<file path="src/rtl/dmem_pkg.sv">
// dmem_pkg: shared data-memory geometry, copy-engine state encoding and mode constants.
package dmem_pkg;
  localparam int DMEM_AW = 8;
  localparam int DMEM_DW = 8;
  localparam logic [1:0] ST_IDLE   = 2'd0;
  localparam logic [1:0] ST_READ   = 2'd1;
  localparam logic [1:0] ST_WRITE  = 2'd2;
  localparam logic [1:0] ST_FINISH = 2'd3;
  localparam logic MODE_COPY = 1'b0;
  localparam logic MODE_FILL = 1'b1;
endpackage

</file>
<file path="src/rtl/dmem_copy_engine_addr_gen.sv">
// dmem_addr_gen: byte index counter, base+index address (modulo 2**AW) and last-byte compare.
module dmem_addr_gen #(
  parameter int AW = 8
) (
  input  logic          clk,
  input  logic          rst,
  input  logic          i_clr,
  input  logic          i_inc,
  input  logic [AW-1:0] i_base,
  input  logic [AW-1:0] i_len,
  output logic [AW-1:0] o_idx,
  output logic [AW-1:0] o_addr,
  output logic          o_last
);
  logic [AW-1:0] r_idx;
  always_ff @(posedge clk or negedge rst)
    if (!rst) r_idx <= '0;
    else if (i_clr) r_idx <= '0;
    else if (i_inc) r_idx <= r_idx + AW'(1);
  assign o_idx  = r_idx;
  assign o_addr = i_base + r_idx;
  assign o_last = (r_idx + AW'(1)) == i_len;
endmodule

</file>
<file path="src/rtl/dmem_copy_engine.sv">
// dmem_copy_engine: drives the data-memory port to copy or fill a byte block, one byte per step.
module dmem_copy_engine
  import dmem_pkg::*;
#(
  parameter int AW = DMEM_AW,
  parameter int DW = DMEM_DW
) (
  input  logic          clk,
  input  logic          rst,
  input  logic          start,
  input  logic          mode,
  input  logic [AW-1:0] src,
  input  logic [AW-1:0] dst,
  input  logic [AW-1:0] len,
  input  logic [DW-1:0] fill,
  output logic          busy,
  output logic          done,
  output logic [AW-1:0] count,
  output logic [AW-1:0] mem_a,
  output logic [DW-1:0] mem_wd,
  output logic          mem_we,
  input  logic [DW-1:0] mem_rd
);
  logic [1:0]    r_state, w_next;
  logic          r_mode;
  logic [AW-1:0] r_src, r_dst, r_len, w_base, w_addr;
  logic [DW-1:0] r_fill, r_data;
  logic          w_accept, w_last;
  assign w_accept = (r_state == ST_IDLE) && start;
  always_comb
    w_next = (r_state == ST_IDLE)  ? (!start ? ST_IDLE : len == '0 ? ST_FINISH :
                                      mode == MODE_COPY ? ST_READ : ST_WRITE) :
             (r_state == ST_READ)  ? ST_WRITE :
             (r_state == ST_WRITE) ? (w_last ? ST_FINISH : r_mode == MODE_COPY ? ST_READ : ST_WRITE) :
                                     ST_IDLE;
  always_ff @(posedge clk or negedge rst)
    if (!rst) begin
      r_state <= ST_IDLE;
      r_mode  <= MODE_COPY;
      r_src   <= '0;
      r_dst   <= '0;
      r_len   <= '0;
      r_fill  <= '0;
      r_data  <= '0;
    end else begin
      r_state <= w_next;
      if (w_accept) begin
        r_mode <= mode;
        r_src  <= src;
        r_dst  <= dst;
        r_len  <= len;
        r_fill <= fill;
      end
      if (r_state == ST_READ) r_data <= mem_rd;
    end
  // One adder serves both phases: source base while reading, destination otherwise.
  assign w_base = (r_state == ST_READ) ? r_src : r_dst;
  dmem_addr_gen #(.AW(AW)) u_addr (
    .clk    (clk),
    .rst    (rst),
    .i_clr  (w_accept),
    .i_inc  (r_state == ST_WRITE),
    .i_base (w_base),
    .i_len  (r_len),
    .o_idx  (count),
    .o_addr (w_addr),
    .o_last (w_last)
  );
  assign busy   = (r_state == ST_READ) || (r_state == ST_WRITE);
  assign done   = r_state == ST_FINISH;
  assign mem_we = r_state == ST_WRITE;
  assign mem_a  = busy ? w_addr : '0;
  assign mem_wd = mem_we ? (r_mode == MODE_FILL ? r_fill : r_data) : '0;
endmodule

</file>
<file path="config.mk">
export PLATFORM = ihp-sg13g2
export DESIGN_NAME = dmem_copy_engine
export DESIGN_NICKNAME = d
export VERILOG_FILES = /design/src/rtl/dmem_pkg.sv /design/src/rtl/dmem_copy_engine_addr_gen.sv /design/src/rtl/dmem_copy_engine.sv
export SDC_FILE = /design/constraint.sdc
export NUM_CORES = 1
export LEC_CHECK = 0
export BUFFER_PORTS_ARGS = -buffer_cell sg13g2_buf_2
export CORE_MARGIN = 25
export CORE_UTILIZATION = 40
export CTS_CLUSTER_SIZE = 5
export DETAILED_ROUTE_END_ITERATION = 12
export GPL_TIMING_DRIVEN = 0
export PLACE_DENSITY_LB_ADDON = 0.1
export SLEW_MARGIN = 20
export SYNTH_ARGS = -nofsm -noshare
export SYNTH_HDL_FRONTEND = slang
export SYNTH_SLANG_ARGS = --single-unit
</file>
<file path="constraint.sdc">
create_clock -name clk -period 1.8 [get_ports clk]
set_input_delay 0.09 -clock clk [delete_from_list [all_inputs] [get_ports clk]]
set_output_delay 0.09 -clock clk [all_outputs]
set_load 0.005 [all_outputs]
</file>
==> out/metrics.cfg, run 1 <==
[status]
status=complete, no violations

[global_route]
grt_pass1_vias=2673
overflow=0
grt_max_degree=9
grt_pass1_wl_um=18100
grt_usage_pct=5.82
antenna_found_initial=0

[place]
port_buffers=70
postPlaceCellArea_um2=6190
dp_hpwl_um=9560
dp_cells=395
gp_congestion=0.506

[logic_synthesis]
synth_compound_area_share_pct=10.5
yosysUniqueCellTypes=31
yosys.area_share.xor_xnor_pct=4.59
synth_comb_area_leader=multiplexers
syn_inst=300
syn-cell-area_um2=5380
synth_mux_area_share_pct=18.2
yosysSeqAreaShare_pct=46.5
avgSynthCellArea_um2=17.9
ys.flop_type=dfrbpq_1
synth_simple_gate_area_share_pct=16.3
yosys_warnings=1
syn-num-nets=344
synth-seq-cells=51

[clock_network]
cts_num_sinks=51
cts_buffer_depth=2
htreeDepth=3
clock_latency_ns=0.24
cts_made_buffers=9
cts_tree=done
clk_pin_slew_ns=0.05
cts_root_buf=buf_4

[sta]
fin_crit_sh_pct=97.2
period_minus_slack_ns=1.75
maxSlewViolCount=0
rsz0062_at_grt=true
finClkSkew_ns=0.00387
drv_fanout=0
relSlewSlack_pct=85.2
fmax_mhz=571
worstMarginPinSlew_ns=0.370
hold_slack_ns=0.0407
finalHoldViolations=0
setup_violations=0

[floorplanning]
design.core.area_um2=13100
die_y_um=166
die_w_um=166
die_area_um2=27500
start_util_pct=41.2
rows=30
tap_cells=0
io_pins=71

[route]
route.detailed.drc=0
post_drt_wl_per_cell_um=28.4
first_pass_iters=4
ant_nets=0
vias=2514
drt_iter0_drc=103
viasPerCell=6.03
wirelength_um=11800

[layout]
instances_no_fill=417
num_antenna_cells=0
fin_nets=458
syn_to_final_growth_pct=20.2
fillCellCount=764
final_area_um2=6460
drive_above_1_share_pct=25.4
fin_util_pct=49.5

[worst_setup_path]
crit_fanout=8
path_class=reg -> out
worstSetupStartpoint=r_state[1]
reg2reg_setup_slack_ns=0.20
endpoint_kind=output port
reg2reg_depth=9
required_ns=1.71
crit_end=mem_a[7]
reg2reg_to=r_state[1]
worstPathArrival_ns=1.66
r2r_start=u_addr.o_idx[1]
crit_path_start_kind=register

[worst_hold_path]
hold_path_class=in -> reg
whs_path_depth=2

[power]
total_leakage_power_nw=448
ir_drop_mv=9.29
powerDensity_nw_per_um2=764

[flow_run]
drv_cap=0

## cells in the mapped netlist (all sizes together), types with 7 or more instances
cell type  instances  area [µm²]
nand2b            12         114
dfrbpq            51        2500
nand3              7        63.5
and2               7        63.5
xnor2             13         189
nor2              19         142
mux2              53         980
a21oi             24         223
nor2b              7        63.5
nand2             22         160
o21ai             27         245
buf               16         183
## registers in the layout, summed over array words and instances (netlist names)
signal        flops
r_mode            1
r_data            8
r_state           2
r_dst             8
r_src             8
r_fill            8
r_len             8
u_addr.o_idx      8
## metrics by stage
stage / total power, mW / setup TNS, ns / setup WS [ns]
floorplan: 3.77 / 0 / 0.482
global placement: 4.32 / 0 / 0.269
detailed placement: 4.42 / 0 / 0.0480
CTS: 4.92 / 0 / 0.00495
global route: 5.24 / -0.0706 / -0.0431
finish: 4.94 / 0 / 0.0502
## placed cells by master (no fill, tap or decap), types with 5 or more instances in the layout
cell type / synthesis / layout
a22oi_1: 5 / 5
nand2b_1: 11 / 11
a21oi_1: 23 / 22
nor2_1: 18 / 18
and2_1: 7 / 7
o21ai_1: 27 / 27
nand2_1: 22 / 22
mux2_1: 43 / 43
buf_1: 11 / 39
xnor2_1: 13 / 13
inv_1: 6 / 11
buf_2: 1 / 75
nand3_1: 7 / 7
nor2b_1: 7 / 7
buf_4: 0 / 9
dfrbpq_1: 51 / 49
mux2_2: 10 / 10
## routing by layer
layer   track usage (%)  vias up  wire (µm)
Metal3             9.87       32       5670
Metal1                -     1319          -
Metal2             13.8     1163       6070
Metal4                0        0        104
Metal5                0        -          0
## how the worst min path moves through the flow
stage	start	to	slack, ns
after CTS	src[5]	r_src[5]	0.03
after global placement	mem_rd[3]	r_data[3]	0.28
after floorplan	rst	r_data[0]	0.19
final	mem_rd[3]	r_data[3]	0.04
after detailed placement	fill[7]	r_fill[7]	0.28
after global routing	src[7]	r_src[7]	0.02
## logic make-up (layout without fill, tap and decap cells)
family | after synthesis | count (layout)
AND/OR/NAND/NOR | 98 | 98
AO/OA/AOI/OAI | 59 | 59
multiplexers | 53 | 53
flip-flops | 51 | 51
buffers and inverters | 22 | 139
XOR/XNOR | 17 | 17
## where the power goes
group,switching (mW),internal [mW],total (mW)
clock network,0.265,0.193,0.458
registers,0.236,2.22,2.46
logic,0.927,1.10,2.02
total,1.43,3.51,4.94
## final cells by class
type	instances	area, µm²	share of cell area (%)
clock inverters	5	27.2	0.421
inverters	6	32.7	0.505
multi-input cells	227	2670	41.3
clock buffers	9	131	2.02
repair buffers	103	920	14.2
flip-flops and latches	51	2500	38.7
plain buffers	16	183	2.83
## worst max-delay path, stage by stage (launching register included)
cell and delay, ns:
dfrbpq_2 0.19, nand2b_2 0.11, buf_8 0.09, buf_16 0.08, mux2_2 0.16, a22oi_1 0.10, a221oi_1 0.23, nand2_1 0.09
a22oi_1 0.11, mux2_1 0.18, buf_2 0.09
## timing repair
action                     in CTS  in global routing
setup endpoints to repair       4                  4
gates resized for setup         4                  6
hold buffers                    0                  0
pin swaps                       5                  7
setup buffers                   6                  2
(Power assumes the default switching activity.)
==> run 2: changes to the inputs <==
Settings changed: SYNTH_HIERARCHICAL set to 1.
==> run 2 against run 1 <==
Effect of this change:
- the run now ends with setup timing unresolved
- largest power group unchanged
- critical path depth increased by 2
- area after synthesis grew 2.0%
- global-route usage increased by 0.15 points
- sequential cell count unchanged
- register-to-register slack worse by 0.06 ns
- hold slack gained 0.0012 ns
- combinational power rose by 20%
- critical path type unchanged
- non-clock buffer count up 8
- clock power decreased by 1%
- clock-buffer cell count did not move
- via count fell by 4.4%
==> out/metrics.cfg, run 2 <==
[clock_network]
cts_num_sinks=51
cts_hold_buf=0
cts_tree=done
clk_pin_slew_ns=0.05
cts_made_buffers=9
cts_buffer_depth=2
clock_latency_ns=0.23
cts_root_buf=buf_4
htreeDepth=3

[place]
pre_cts_ws_ns=-0.474
dp_hpwl_um=9440
gp_congestion=0.502
postPlaceCellArea_um2=6280
port_buffers=70

[logic_synthesis]
yosysSeqAreaShare_pct=45.6
synth_common_cells=dfrbpq_1 (51), mux2_1 (46), xnor2_1 (19)
syn_inst=288
syn-num-nets=332
synth.most_common_cell=dfrbpq_1
synth_top_area_share_pct=45.6
syn-cell-area_um2=5480
yosysUniqueCellTypes=34
ys.flop_type=dfrbpq_1
avgSynthCellArea_um2=19.0
synth_area_leaders=dfrbpq_1 (46%), mux2_1 (15%), xnor2_1 (5.0%), buf_16 (4.1%), a21oi_1 (2.8%)
yosys.area.top_type=dfrbpq_1
yosys_warnings=4
synth-seq-cells=51

[layout]
num_antenna_cells=0
final_cell_mix=buf_2 (79), dfrbpq_1 (49), mux2_1 (42), buf_1 (35), xnor2_1 (19)
syn_to_final_growth_pct=23.5
fillCellCount=785
fin_util_pct=51.2
multi_input_area_um2=2640
final_area_um2=6770
area.sequential_um2=2500
drive_above_1_share_pct=30.9
fin_nets=455
layout_commonest_cell=buf_2

[power]
p_total_mw=5.32
p_clk_share_pct=8.5
ir_drop_mv=7.66
total_leakage_power_nw=444
switching_share_pct=28.4
p_int_mw=3.81
power.share.combinational_pct=45.7
powerDensity_nw_per_um2=786
power_switching_mw=1.51
pwr-share-seq_pct=45.8

[route]
post_drt_wl_per_cell_um=29.4
ant_nets=0
viasPerCell=5.81
wirelength_um=12200
drt_iter0_drc=117
vias=2404
first_pass_iters=4
route.detailed.drc=0

[floorplanning]
rows=30
die_area_um2=27900
io_pins=71
design.core.area_um2=13200
die_y_um=167
start_util_pct=41.5
die_w_um=167
tap_cells=0

[sta]
setup_violations=3
period_minus_slack_ns=1.89
rsz0062_at_grt=true
fin_ws_ns=-0.0862
drv_fanout=0
finClkSkew_ns=0.00417
worstMarginPinSlew_ns=0.299
fin_crit_sh_pct=105
maxSlewViolCount=0
fmax_mhz=530
finalHoldViolations=0
relSlewSlack_pct=88.1

[worst_setup_path]
slowest_delay_ns=0.19
crit_family=simple AND/OR/NAND/NOR gates
path_class=reg -> out
cp_slowest_cell=dfrbpq_2
crit_fanout=5
worstPathArrival_ns=1.80
endpoint_kind=output port
crit_chain=nand2b_1, buf_8, buf_16, mux2_1, nand3_1, and2_1, a221oi_1, buf_2, nand2_2, a221oi_1, and2_1, buf_2
path_buf_inv=4
crit_path_start_kind=register
required_ns=1.71
reg2reg_setup_slack_ns=0.14

[status]
violations=setup timing
status=complete, but fails checks

[global_route]
grt_pass1_wl_um=18600
grt_usage_pct=5.96
grt_pass1_vias=2641
grt_max_degree=9
overflow=0
antenna_found_initial=0

[flow_run]
drv_cap=0

[worst_hold_path]
hold_path_class=in -> reg

## run 2: kinds of logic (layout without fill, tap and decap cells)
family / count (synthesis) / in the layout / share of synthesized area (%)
AOI/OAI and AO/OA: 41 / 41 / 7.44
buffers and inverters: 24 / 150 / 7.51
xor gates and xnor gates: 27 / 27 / 7.15
muxes: 50 / 50 / 16.7
DFF: 51 / 51 / 45.6
and+or+nand+nor: 95 / 95 / 15.7
## run 2: layout make-up
class                   count  area share (%)
multi-input cells         213            39.0
repair buffers            114            15.9
clock inverters             5           0.402
clock buffers               9            1.93
flip-flops and latches     51            36.9
plain buffers              13            5.04
inverters                   9           0.723
## run 2: routing by layer
| metal | track usage [%] | part of all wire [%] | up-vias | routed length (µm) |
|---|---|---|---|---|
| Metal1 | - | - | 1296 | - |
| Metal2 | 15.0 | 55 | 1073 | 6760 |
| Metal3 | 9.43 | 44 | 35 | 5330 |
| Metal4 | 0 | 0.81 | 0 | 99 |
| Metal5 | 0 | 0 | - | 0 |
## run 2: worst paths after layout
kind / cells past startpoint / startpoint / to
max reg2reg: 10 / u_addr/o_idx[0] / r_state[0]
max in group asynchronous: 4 / rst / r_fill[5]
min reg2reg: 1 / r_data[2] / r_data[2]
min in group asynchronous: 2 / rst / r_state[1]
min: 2 / dst[3] / r_dst[3]
max: 12 / r_state[1] / mem_a[5]
## run 2: worst register-to-register path, delay by kind of cell, from the launching register on
kind	cells	stage delay, ns
AO/OA/AOI/OAI	4	0.40
buffers and inverters	2	0.22
multiplexers	1	0.11
AND/OR/NAND/NOR	3	0.56
flip-flops	1	0.24
## run 2: metrics by stage
| stage | std cells | hold slack (ns) | setup TNS (ns) |
|---|---|---|---|
| final | 414 | 0.0419 | -0.205 |
| after global routing | 414 | 0.0206 | -0.728 |
| after CTS | 411 | 0.0284 | -0.174 |
| after detailed placement | 380 | 0.281 | -1.62 |
| after global placement | 358 | 0.279 | -0.282 |
| after floorplan | 288 | 0.187 | 0 |
## run 2: power by group through the flow
stage | combinational [mW] | sequential (mW) | clock [mW]
5_1_grt | 2.66 | 2.48 | 0.510
6_report | 2.43 | 2.44 | 0.452
3_5_place_dp | 2.19 | 2.48 | 0
4_1_cts | 2.43 | 2.44 | 0.468
2_1_floorplan | 1.59 | 2.40 | 0
3_3_place_gp | 2.08 | 2.47 | 0
## run 2: timing repair
action | 4_1_cts | 5_1_grt
endpoints found under the hold margin | 0 | 0
endpoints found under the setup margin | 7 | 7
resized for setup | 21 | 6
setup buffers | 19 | 3
pin swaps | 8 | 5
==> run 3: changes to the inputs <==
Settings changed: CORE_UTILIZATION 40 to 56, GPL_TIMING_DRIVEN 0 to 1, PLACE_DENSITY set to 0.83, PLACE_DENSITY_LB_ADDON 0.1 to unset.
==> run 3 against run 2 <==
Effect of this change:
- the run now ends clean
- utilization is 17 points higher
- clock-buffer cell count stayed put
- wire length is 14% lower
- non-clock buffer count is 12 lower
- cell count is 2.9% lower
- sequential power hardly changed
- sequential cell count stayed put
- critical path type unchanged
- largest cell class unchanged
==> out/metrics.cfg, run 3 (synthesis results as in run 2) <==
[status]
status=complete, no violations

[global_route]
grt_usage_pct=6.38
grt_pass1_vias=2431
overflow=0
antenna_found_initial=0
grt_pass1_wl_um=15800
grt_max_degree=9

[floorplanning]
design.core.area_um2=9300
rows=25
io_pins=71
die_w_um=149
die_y_um=149
die_area_um2=22200
start_util_pct=59.0
tap_cells=0

[sta]
fmax_mhz=557
fin_crit_sh_pct=99.8
finalHoldViolations=0
finClkSkew_ns=0.00521
maxSlewViolCount=0
setup_violations=0
worstMarginPinSlew_ns=0.227
drv_fanout=0
relSlewSlack_pct=90.9
period_minus_slack_ns=1.80
rsz0062_at_grt=true

[place]
gp_congestion=0.515
dp_hpwl_um=8220
port_buffers=70
dp_cells=372

[layout]
final_cell_mix=buf_2 (76), dfrbpq_1 (51), mux2_1 (41), buf_1 (38), xnor2_1 (19)
drive_above_1_share_pct=26.6
layout_commonest_cell=buf_2
num_antenna_cells=0
fin_nets=443
syn_to_final_growth_pct=15.2
fillCellCount=433
instances_no_fill=402

[worst_setup_path]
crit_fanout=5
cp_slowest_cell=xor2_1
worstPathArrival_ns=1.71
r2r_start=u_addr/o_idx[0]
crit_family=simple AND/OR/NAND/NOR gates
crit_chain=nand2b_2, buf_1, buf_2, mux2_1, xor2_1, nor2_1, o21ai_1, o21ai_1, nor4_2, and2_1, buf_2
endpoint_kind=output port
path_class=reg -> out
crit_path_start_kind=register
reg2reg_setup_slack_ns=0.29
reg2reg_depth=8
reg2reg_to=r_state[0]
required_ns=1.71
slowest_delay_ns=0.21
path_buf_inv=3

[worst_hold_path]
worstHoldEndpoint=r_dst[4]
min_from=dst[4]
whs_path_depth=2
hold_path_class=in -> reg

[route]
wl_metal4_um=319
vias=2423
viasPerCell=6.03
route.detailed.drc=0
wirelength_um=10500
metal2_length_um=5760
post_drt_wl_per_cell_um=26.2
drt_iter0_drc=130
first_pass_iters=4
ant_nets=0
metal3_wirelength_um=4420

[clock_network]
cts_root_buf=buf_4
cts_buffer_depth=2
clock_latency_ns=0.23
cts_tree=done
clk_pin_slew_ns=0.05
cts_num_sinks=51
cts_made_buffers=9
cts_hold_buf=0
htreeDepth=3

[power]
p_clk_share_pct=8.9
total_leakage_power_nw=230
p_total_mw=4.95
power.share.combinational_pct=41.2
powerDensity_nw_per_um2=783
power_switching_mw=1.40
pwr-share-seq_pct=49.9
ir_drop_mv=8.36
switching_share_pct=28.2
p_int_mw=3.55

[flow_run]
drv_cap=0

-- run 3: power groups by stage --
stage               clock network (mW)  logic (mW)  registers, mW
floorplan                            0        1.59           2.40
global placement                     0        1.84           2.47
detailed placement                   0        1.90           2.48
CTS                              0.454        1.94           2.47
global route                     0.501        2.25           2.51
finish                           0.439        2.04           2.47
-- run 3: how the worst max path moves through the flow --
stage | startpoint | end | slack, ns | cells after the start
floorplan | r_state[1] | mem_a[5] | 0.24 | 10
global placement | r_state[1] | mem_a[5] | 0.17 | 9
detailed placement | r_state[1] | mem_a[5] | 0.10 | 9
CTS | r_state[1] | mem_a[5] | 0.004 | 11
global route | r_state[1] | mem_a[7] | -0.17 | 11
finish | r_state[1] | mem_a[7] | 0.003 | 11
-- run 3: metrics by stage --
| step | utilization, % | hold slack [ns] | setup slack, ns | cell area, µm² | TNS [ns] |
|---|---|---|---|---|---|
| after CTS | 66.6 | 0.0324 | 0.00444 | 6190 | 0 |
| after detailed placement | 64.3 | 0.279 | 0.103 | 5970 | 0 |
| final | 68.0 | 0.0447 | 0.00328 | 6320 | 0 |
| after floorplan | - | 0.187 | 0.235 | 5480 | 0 |
| after global placement | 64.3 | 0.279 | 0.175 | 5970 | 0 |
| after global routing | 68.0 | 0.0131 | -0.165 | 6320 | -0.384 |
-- run 3: routing by layer --
layer / global-route usage, % / part of all wire [%] / vias up
Metal5: 0 / 0.27 / -
Metal4: 0 / 3.0 / 4
Metal2: 16.6 / 55 / 1098
Metal1: - / - / 1270
Metal3: 9.73 / 42 / 51
-- run 3: cell type report --
| type | count | area [µm²] | area share [%] |
|---|---|---|---|
| Clock inverter | 5 | 27.2 | 0.431 |
| Timing Repair Buffer | 115 | 989 | 15.6 |
| Multi-Input combinational cell | 213 | 2630 | 41.5 |
| Inverter | 9 | 49.0 | 0.775 |
| Sequential cell | 51 | 2500 | 39.5 |
| Clock buffer | 9 | 131 | 2.07 |
-- run 3: repair_timing --
| action | in CTS | in global routing |
|---|---|---|
| pin swaps | 2 | 5 |
| setup buffers | 6 | 10 |
| gates cloned | 0 | 0 |
| resized for setup | 3 | 11 |
| setup endpoints to repair | 3 | 4 |
